<file path="config.mk">
export PLATFORM = asap7
export DESIGN_NAME = matmul_seq_engine
export DESIGN_NICKNAME = d
export VERILOG_FILES = /design/src/rtl/matmul_pkg.sv /design/src/rtl/matmul_mac_unit.sv /design/src/rtl/matmul_seq_engine.sv
export SDC_FILE = /design/constraint.sdc
export NUM_CORES = 2
export LEC_CHECK = 0
export BUFFER_PORTS_ARGS = -buffer_cell BUFx2_ASAP7_75t_R
export CORE_UTILIZATION = 65
export CORNER = BC
export CTS_CLUSTER_SIZE = 30
export DETAILED_ROUTE_END_ITERATION = 7
export PLACE_DENSITY = 0.84
export SLEW_MARGIN = 20
export SYNTH_ARGS = -nofsm -noshare
export SYNTH_HDL_FRONTEND = slang
export SYNTH_SLANG_ARGS = --single-unit
</file>
<file path="constraint.sdc">
# times in ps, capacitances in fF
create_clock -name clk_i -period 1730 [get_ports clk_i]
set_input_delay 0 -clock clk_i [delete_from_list [all_inputs] [get_ports clk_i]]
set_output_delay 0 -clock clk_i [all_outputs]
set_load 2 [all_outputs]
</file>
<file path="src/rtl/matmul_pkg.sv">
// matmul_pkg: address codes, FSM encoding and dimension helper for the
// sequential matmul engine.
package matmul_pkg;

    localparam logic [4:0] OPERAND_A = 5'b00100;
    localparam logic [4:0] OPERAND_B = 5'b01000;
    localparam logic [4:0] OPERAND_C = 5'b10000;

    typedef enum logic [2:0] {
        ST_IDLE   = 3'd0,
        ST_LOAD_A = 3'd1,
        ST_LOAD_B = 3'd2,
        ST_LOAD_C = 3'd3,
        ST_MAC    = 3'd4,
        ST_WRITE  = 3'd5,
        ST_DONE   = 3'd6
    } state_t;

    function automatic int max_dim(input int bus_w, input int data_w);
        return bus_w / data_w;
    endfunction

endpackage

</file>
<file path="src/rtl/matmul_mac_unit.sv">
// matmul_mac_unit: signed multiply-accumulate with overflow detect.
// MATMUL_SAT_EN selects saturating instead of wrapping results.
module matmul_mac_unit
#(
    parameter int DATA_WIDTH = 8,
    parameter int BUS_WIDTH  = 32
) (
    input  logic                         clk_i,
    input  logic                         rst_ni,
    input  logic                         en,
    input  logic                         init,
    input  logic signed [DATA_WIDTH-1:0] a,
    input  logic signed [DATA_WIDTH-1:0] b,
    input  logic signed [BUS_WIDTH-1:0]  bias,
    output logic signed [BUS_WIDTH-1:0]  result,
    output logic                         ovf
);

    localparam int ACCW = BUS_WIDTH + 1;

    logic signed [2*DATA_WIDTH-1:0] prod;
    logic signed [ACCW-1:0]         acc_q;
    logic signed [ACCW-1:0]         base;
    logic signed [ACCW-1:0]         sum;

    assign prod = a * b;
    assign base = init ? ACCW'(bias) : acc_q;
    assign sum  = base + ACCW'(prod);
    // The extra guard bit disagrees with the sign bit only when out of range
    assign ovf  = sum[ACCW-1] != sum[ACCW-2];

    always_ff @(posedge clk_i or negedge rst_ni) begin
        if (!rst_ni) begin
            acc_q <= '0;
        end else if (en) begin
            acc_q <= sum;
        end
    end

`ifdef MATMUL_SAT_EN
    always_comb begin
        result = sum[BUS_WIDTH-1:0];
        if (ovf) begin
            result = sum[ACCW-1] ? {1'b1, {(BUS_WIDTH-1){1'b0}}}
                                 : {1'b0, {(BUS_WIDTH-1){1'b1}}};
        end
    end
`else
    assign result = sum[BUS_WIDTH-1:0];
`endif

endmodule

</file>
<file path="src/rtl/matmul_seq_engine.sv">
// matmul_seq_engine: loads A/B/(C), runs one MAC per cycle, writes results.
// Define MATMUL_SAT_EN for saturating results instead of wrapping.
module matmul_seq_engine
    import matmul_pkg::*;
#(
    parameter  int DATA_WIDTH = 8,
    parameter  int BUS_WIDTH  = 32,
    parameter  int ADDR_WIDTH = 32,
    localparam int MAX_DIM    = max_dim(BUS_WIDTH, DATA_WIDTH),
    localparam int DW         = $clog2(MAX_DIM)
) (
    input  logic                  clk_i,
    input  logic                  rst_ni,
    input  logic                  start_i,
    input  logic                  mode_i,
    input  logic [DW-1:0]         n_dim_i,
    input  logic [DW-1:0]         k_dim_i,
    input  logic [DW-1:0]         m_dim_i,
    input  logic [BUS_WIDTH-1:0]  op_data_i,
    input  logic                  op_valid_i,
    output logic                  op_ready_o,
    output logic [ADDR_WIDTH-1:0] wr_addr_o,
    output logic [BUS_WIDTH-1:0]  wr_data_o,
    output logic                  wr_valid_o,
    input  logic                  wr_ready_i,
    output logic                  busy_o,
    output logic                  done_o,
    output logic [BUS_WIDTH-1:0]  flags_o
);

    localparam int IW  = 2 * DW;
    localparam int NEL = MAX_DIM * MAX_DIM;

    state_t state_q, state_d;

    logic          mode_q;
    logic [DW-1:0] nd_q, kd_q, md_q;
    logic [DW-1:0] i_q, j_q, k_q;

    logic signed [DATA_WIDTH-1:0] a_mem [MAX_DIM][MAX_DIM];
    logic signed [DATA_WIDTH-1:0] b_mem [MAX_DIM][MAX_DIM];
    logic signed [BUS_WIDTH-1:0]  c_mem [NEL];
    logic [BUS_WIDTH-1:0]         r_mem [NEL];
    logic [BUS_WIDTH-1:0]         flags_q;

    logic                        beat, i_last, j_last, k_last;
    logic [IW-1:0]               idx;
    logic signed [BUS_WIDTH-1:0] bias, mac_res;
    logic                        mac_ovf, mac_en;

    assign beat   = op_valid_i && op_ready_o;
    assign i_last = i_q == nd_q;
    assign j_last = j_q == md_q;
    assign k_last = k_q == kd_q;
    assign idx    = IW'(i_q) * IW'(MAX_DIM) + IW'(j_q);
    assign bias   = mode_q ? c_mem[idx] : '0;
    assign mac_en = state_q == ST_MAC;

    matmul_mac_unit #(
        .DATA_WIDTH (DATA_WIDTH),
        .BUS_WIDTH  (BUS_WIDTH)
    ) u_mac (
        .clk_i  (clk_i),
        .rst_ni (rst_ni),
        .en     (mac_en),
        .init   (k_q == '0),
        .a      (a_mem[i_q][k_q]),
        .b      (b_mem[k_q][j_q]),
        .bias   (bias),
        .result (mac_res),
        .ovf    (mac_ovf)
    );

    always_ff @(posedge clk_i or negedge rst_ni) begin
        if (!rst_ni) begin
            state_q <= ST_IDLE;
        end else begin
            state_q <= state_d;
        end
    end

    always_comb begin
        state_d = state_q;
        case (state_q)
            ST_IDLE:   if (start_i) state_d = ST_LOAD_A;
            ST_LOAD_A: if (beat && i_last) state_d = ST_LOAD_B;
            ST_LOAD_B: begin
                if (beat && k_last) begin
                    state_d = mode_q ? ST_LOAD_C : ST_MAC;
                end
            end
            ST_LOAD_C: begin
                if (beat && i_last && j_last) state_d = ST_MAC;
            end
            ST_MAC: begin
                if (k_last && j_last && i_last) state_d = ST_WRITE;
            end
            ST_WRITE: begin
                if (wr_ready_i && i_last && j_last) state_d = ST_DONE;
            end
            ST_DONE:   state_d = ST_IDLE;
            default:   state_d = ST_IDLE;
        endcase
    end

    always_ff @(posedge clk_i or negedge rst_ni) begin
        if (!rst_ni) begin
            mode_q  <= 1'b0;
            nd_q    <= '0;
            kd_q    <= '0;
            md_q    <= '0;
            i_q     <= '0;
            j_q     <= '0;
            k_q     <= '0;
            flags_q <= '0;
            for (int r = 0; r < MAX_DIM; r++) begin
                for (int c = 0; c < MAX_DIM; c++) begin
                    a_mem[r][c] <= '0;
                    b_mem[r][c] <= '0;
                end
            end
            for (int e = 0; e < NEL; e++) begin
                c_mem[e] <= '0;
                r_mem[e] <= '0;
            end
        end else begin
            case (state_q)
                ST_IDLE: begin
                    if (start_i) begin
                        mode_q  <= mode_i;
                        nd_q    <= n_dim_i;
                        kd_q    <= k_dim_i;
                        md_q    <= m_dim_i;
                        i_q     <= '0;
                        j_q     <= '0;
                        k_q     <= '0;
                        flags_q <= '0;
                    end
                end
                ST_LOAD_A: begin
                    if (beat) begin
                        for (int c = 0; c < MAX_DIM; c++) begin
                            a_mem[i_q][c] <=
                                op_data_i[c*DATA_WIDTH +: DATA_WIDTH];
                        end
                        i_q <= i_last ? '0 : i_q + 1'b1;
                    end
                end
                ST_LOAD_B: begin
                    if (beat) begin
                        for (int c = 0; c < MAX_DIM; c++) begin
                            b_mem[k_q][c] <=
                                op_data_i[c*DATA_WIDTH +: DATA_WIDTH];
                        end
                        k_q <= k_last ? '0 : k_q + 1'b1;
                    end
                end
                ST_LOAD_C: begin
                    if (beat) begin
                        c_mem[idx] <= op_data_i;
                        j_q <= j_last ? '0 : j_q + 1'b1;
                        if (j_last) i_q <= i_last ? '0 : i_q + 1'b1;
                    end
                end
                ST_MAC: begin
                    k_q <= k_last ? '0 : k_q + 1'b1;
                    if (k_last) begin
                        r_mem[idx] <= mac_res;
                        if (mac_ovf) begin
                            flags_q <= flags_q | (BUS_WIDTH'(1) << idx);
                        end
                        j_q <= j_last ? '0 : j_q + 1'b1;
                        if (j_last) i_q <= i_last ? '0 : i_q + 1'b1;
                    end
                end
                ST_WRITE: begin
                    if (wr_ready_i) begin
                        j_q <= j_last ? '0 : j_q + 1'b1;
                        if (j_last) i_q <= i_last ? '0 : i_q + 1'b1;
                    end
                end
                default: ;
            endcase
        end
    end

    // Outputs decode straight from state so a reset clears them at once
    assign op_ready_o = (state_q == ST_LOAD_A) || (state_q == ST_LOAD_B)
                     || (state_q == ST_LOAD_C);
    assign busy_o     = (state_q != ST_IDLE) && (state_q != ST_DONE);
    assign done_o     = state_q == ST_DONE;
    assign wr_valid_o = state_q == ST_WRITE;
    assign wr_data_o  = wr_valid_o ? r_mem[idx] : '0;
    assign flags_o    = flags_q;

    always_comb begin
        wr_addr_o = '0;
        if (wr_valid_o) begin
            wr_addr_o[4:0]     = OPERAND_C;
            wr_addr_o[5 +: IW] = idx;
        end
    end

endmodule

</file>
* Word level (Yosys, flattened, before mapping)
Index checks and enable logic that the tools add are counted.
** Operators by class
- Bitwise operators :: 5
- Reduce and logical (&&, ||, !) cells :: 31
- Eq/ne operators :: 23
- $add $sub $neg :: 5
- Multipliers :: 1
- Muxes and demuxes :: 78
- Shift-type cells :: 1
- Magnitude comparators :: 7
** Operator list (number)
- $bwmux 128 :: 8
- $bwmux 512 :: 2
- $demux 32 s2 :: 8
- $mux 32 :: 16
- $bmux 32 s4 :: 2
- $bmux 32 s2 :: 2
- $demux 32 s4 :: 1
- $pmux 32 s2 :: 1
- $mux 24 :: 2
- $mux 8 :: 6
- $add 33x16->33 :: 1
- $mux 33 :: 1
- $bmux 8 s2 :: 2
- $mux 16 :: 2
- $or 32x32->32 :: 1
- $shl 1x4->32 const A :: 1
- $mux 2 :: 13
- $mux 3 :: 7
- $ne 2x2->1 const B :: 9
- $pmux 3 s6 :: 1
- $mul 8x8->16 :: 1
- $logic_and 1x1->1 :: 12
- $reduce_and 6->1 :: 2
- $pmux 2 s5 :: 1
- 29 further kinds :: 49
** Storage, ports and cells
- Bits in registers :: 1361
- Word-level logic and storage cells :: 225
- Input bits :: 44
- Output and inout bits :: 100

* Depth between registers and ports, before layout
- Depth after elaboration :: 13
- Gate-level depth with buffers :: 38
- Mapped depth without buffers :: 28

* Cells and area by module
Synthesis repeated with hierarchy kept, for this count alone.
** Second synthesis, totals
- Cell total of the unflattened synthesis :: 8330
- Area total of the unflattened synthesis :: 1134.324 um^2
** Modules (own cells, without submodules)
- matmul_seq_engine :: cells an instance 7295, times used 1, area each 1010.394 um^2, sequential area each 497.353 um^2
- matmul_mac_unit :: cells an instance 1035, times used 1, area each 123.930 um^2, sequential area each 12.510 um^2

* Least setup slack after synthesis
OpenSTA, ideal clock, no wires.
- Path type :: register to register
- From :: register i_q[0]
- To :: register r_mem[508] (netlist name)
- Required time :: 1714.8 ps
- Clock period less this slack :: 863.8 ps
- Arrival time :: 848.6 ps
- Cell stages (with the launch flop) :: 32
- Path slack :: 866.2 ps
- Buffers on the path :: 10
- Library setup time :: 15.2 ps
- Cells stage by stage :: DFFASRHQNx1 > BUFx3 > BUFx2 > BUFx2 > BUFx2 > BUFx2 > BUFx2 > BUFx2 > BUFx2 > BUFx2 > OR3x1 > AND3x1 > OA21x2 > AOI21x1 > FAx1 > FAx1 > XOR2x2 > FAx1 > NOR2x1 > AND2x2 > OA211x2 > OR4x1 > AO21x1 > AO32x1 > AO221x1 > AO21x2 > AOI221x1 > AO21x1 > OA21x2 > XNOR2x2 > BUFx6f > AOI21x1
** On the way
- Longest elaborated chain between the ends :: 10
- Elaborated cells on any way between the ends :: 22
- Classes of those cells :: add/sub (2); mul (1); order compare (2); mux (14); bitwise (2); reduce/logical (1)
** Ends and longest elaborated chain
- start, declared :: RTL line matmul_seq_engine.sv:38 : logic [DW-1:0] i_q, j_q, k_q;
- start signal, assigned :: RTL line matmul_seq_engine.sv:146 : i_q <= i_last ? '0 : i_q + 1'b1;
- start signal, assigned :: RTL line matmul_seq_engine.sv:162 : if (j_last) i_q <= i_last ? '0 : i_q + 1'b1;
- start signal, assigned :: RTL line matmul_seq_engine.sv:173 : if (j_last) i_q <= i_last ? '0 : i_q + 1'b1;
- $not 2->3 (not written as such) :: RTL line matmul_seq_engine.sv:67 : .a (a_mem[i_q][k_q]),
- $bmux 32 s2 :: RTL line matmul_seq_engine.sv:67
- $mux 32 (not written as such) (2 in a row) :: RTL line matmul_seq_engine.sv:67
- $bmux 8 s2 :: RTL line matmul_seq_engine.sv:67
- $mux 8 (not written as such) (2 in a row) :: RTL line matmul_seq_engine.sv:67
- $mul 8x8->16 :: RTL line matmul_mac_unit.sv:26 : assign prod = a * b;
- $add 33x16->33 :: RTL line matmul_mac_unit.sv:28 : assign sum = base + ACCW'(prod);
- $bwmux 512 * :: RTL line matmul_seq_engine.sv:168 : r_mem[idx] <= mac_res;
- end signal, assigned by index :: RTL line matmul_seq_engine.sv:168
- end, declared :: RTL line matmul_seq_engine.sv:43 : logic [BUS_WIDTH-1:0] r_mem [NEL];
Every way passes the cells marked *; elsewhere a longest branch is shown, timed or not. The select of a mux whose other input is x is not followed.
A chain may end at the register's enable or synchronous reset.

* Worst setup path after layout
- From :: register j_q[0]
- To :: register flags_q[2], in the netlist flags_o[2]
** On the way
- Longest elaborated chain between the ends :: 11
- Elaborated cells on any way between the ends :: 21
- Classes of those cells :: add/sub (2); mul (1); eq/ne (2); shift (1); mux (11); bitwise (3); reduce/logical (1)
** Ends and longest elaborated chain
- start, declared :: RTL line matmul_seq_engine.sv:38
- start signal, assigned :: RTL line matmul_seq_engine.sv:161 : j_q <= j_last ? '0 : j_q + 1'b1;
- start signal, assigned :: RTL line matmul_seq_engine.sv:172 : j_q <= j_last ? '0 : j_q + 1'b1;
- start signal, assigned :: RTL line matmul_seq_engine.sv:178 : j_q <= j_last ? '0 : j_q + 1'b1;
- branches (longest 11 deep; another with $add 33x16->33)
- end signal, assigned :: RTL line matmul_seq_engine.sv:170 : flags_q <= flags_q | (BUS_WIDTH'(1) << idx);
- end, declared :: RTL line matmul_seq_engine.sv:44 : logic [BUS_WIDTH-1:0] flags_q;
Parallel ways; which one is timed is not known. The select of a mux whose other input is x is not followed.

==> flow_summary.yaml <==
timing:
  tightestPinTransition_ps: 341
  hold_violations: 0
  setup_tns_ps: 0
  skew_ps: 15.9
  post-route-period-util: 0.743
  grt_setup_unrepaired: "false"
  post-route-min-period_ps: 1286
  clock.fmax_ghz: 0.778
  maxSlewHeadroom: -0.0666
  drv_slew: 60
  setup_viol: 0
placement:
  dp_hpwl_um: 16900
  port_buffers: 100
  place_congestion: 0.629
clock_tree:
  h-tree-depth: 3
  cts.sinks: 1345
  clockBufferDepth: 3
  cts_root_buf: "BUFx8"
  path_clk_slew_ps: 30
  cts_setup_buffers: 0
  cts_buffers: 69
  clock_latency_ps: 89
  cts-hold-fix-buffers: 249
  cts_tree: "done"
run_status:
  violations: "slew limit"
  status: "finished, violations left"
run:
  cap_violations: 0
route:
  routedWlPerCell_um: 2.76
  vias_per_cell: 8.24
  ant_nets: 0
  drc_errors: 0
  drt_wl_total_um: 27800
  firstDrtPassIters: 5
  drtIter0Drc: 2652
  via_count: 83000
synthesis:
  yosysSeqAreaShare: 0.441
  syn_avg_cell_area_um2: 0.136
  yosysWarnings: 1
  netlist_instances: 8523
  synth.ff_latch_count: 1345
  synth.distinct_cells: 50
  synth-main-ff-cell: "DFFASRHQNx1"
  synthArstFlopShare: 1.00
  syn_area_mm2: 0.00116
setup_path:
  path_depth: 25
  slowest_stage: "FAx1"
  end_kind: "flip-flop"
  cp_max_fo: 126
  worstSetupPathType: "flip-flop to flip-flop"
  worst_setup_path_start_kind: "flip-flop"
  cp.arrival_ps: 1354
  critical_path.top_delay_family: "buffers and inverters"
  required_ps: 1798
  r2r_cells: 25
  critPathBufInv: 5
  cp-startpoint: "j_q[0]"
  max_stage_delay_ps: 115
  rr_startpoint: "j_q[0]"
finish:
  fillers: 8556
  syn_to_final_growth_pct: 6.90
  final_cell_mix: "DFFASRHQNx1 (1345), TIEHIx1 (1345), AO21x1 (1172)"
  layout.nets: 9762
  antenna_cells: 0
  layout-drive-gt1-share: 0.223
floorplanning:
  initial_utilization: 0.657
  ios: 144
  dieArea_mm2: 0.00195
  coreArea_mm2: 0.00176
  rows: 155
  die_x_um: 44.2
  die_y_um: 44.2
grt:
  grt_pass1_vias: 73200
  grt_max_degree: 128
  gr-total-overflow: 0
  grt_pass1_wl_um: 41800
  grt_usage: 0.167
hold_path:
  hold_class: "input port to flip-flop"
  hold_path_depth: 9
  hold_start: "n_dim_i[1]"
-- final timing paths --
kind / endpoint / slack [ps]
min in group asynchronous: c_mem[380] / 11
min: nd_q[1] / 7
max in group asynchronous: c_mem[167] / 1398
min reg2reg: r_mem[16] / 48
max reg2reg: flags_o[2] / 444
max: flags_o[2] / 444
-- cell usage after synthesis (all sizes together), types with 53 or more instances --
library cell / n / area, um2
NAND2: 841 / 73.7
INV: 803 / 35.1
OR3: 351 / 30.7
XNOR2: 104 / 16.7
AND2: 359 / 31.5
FA: 78 / 15.9
AOI21: 162 / 18.9
AO21: 1173 / 103
OA211: 651 / 75.9
OA21: 296 / 30.2
AND3: 224 / 19.6
DFFASRHQN: 1345 / 510
AND4: 53 / 5.41
BUF: 794 / 59.5
NOR2: 967 / 84.6
-- metal layers --
metal  wire, um  part of all wire  GRT usage  vias up
M1            -                 -          -    28800
M3        14300              0.51      0.358     8248
M7            0                 0          0        -
M2         7790              0.28      0.391    45500
M5          731             0.026     0.0301        4
M4         5030              0.18     0.0424      503
M6            6           0.00022          0        0
-- area by class of cell --
class / count / area (um2) / share of cell area
clock buffer: 99 / 26.1 / 0.0211
clock inverter: 18 / 1.69 / 0.00137
inverter: 803 / 35.2 / 0.0284
multi-input combinational: 5579 / 553 / 0.447
sequential: 1345 / 510 / 0.412
tap: 388 / 11.3 / 0.00914
tie: 1388 / 60.7 / 0.0491
timing repair buffer: 454 / 39.2 / 0.0317
-- cell families after synthesis --
kind of cell | share of synthesized area
adders and majority gates | 0.0152
xor gates and xnor gates | 0.0214
DFF | 0.441
buffers and inverters | 0.0817
and+or+nand+nor | 0.225
other | 0.0000756
AOI/OAI and AO/OA | 0.216
-- flip-flops by register name, indices dropped and copies added (netlist names) --
signal / cells
c_mem: 512
r_mem: 512
a_mem: 128
b_mem: 128
u_mac.acc_q: 33
flags_o: 16
state_q: 3
i_q: 2
j_q: 2
k_q: 2
kd_q: 2
md_q: 2
nd_q: 2
mode_q: 1
-- through the flow --
stage          hold WS [ps]   util  setup WS [ps]  cells  area (um2)
5_1_grt                3.98  0.702            471  10100        1240
3_5_place_dp           15.1  0.673            566   9694        1190
3_3_place_gp           15.0  0.673            583   9694        1190
2_1_floorplan         -16.9      -            866   9909        1220
6_report               6.62  0.702            444  10100        1240
4_1_cts               0.204  0.700            566  10100        1230
-- tightest hold or removal path, cell delays in order --
cell    delay, ps
BUFx2          10
BUFx2          12
BUFx2          12
BUFx2          13
BUFx2          12
BUFx2          12
BUFx2          12
AO21x1         14
BUFx2          12
Power is not shown: default switching activity piles up to over one toggle a cycle in this logic, so the estimate is an artifact.
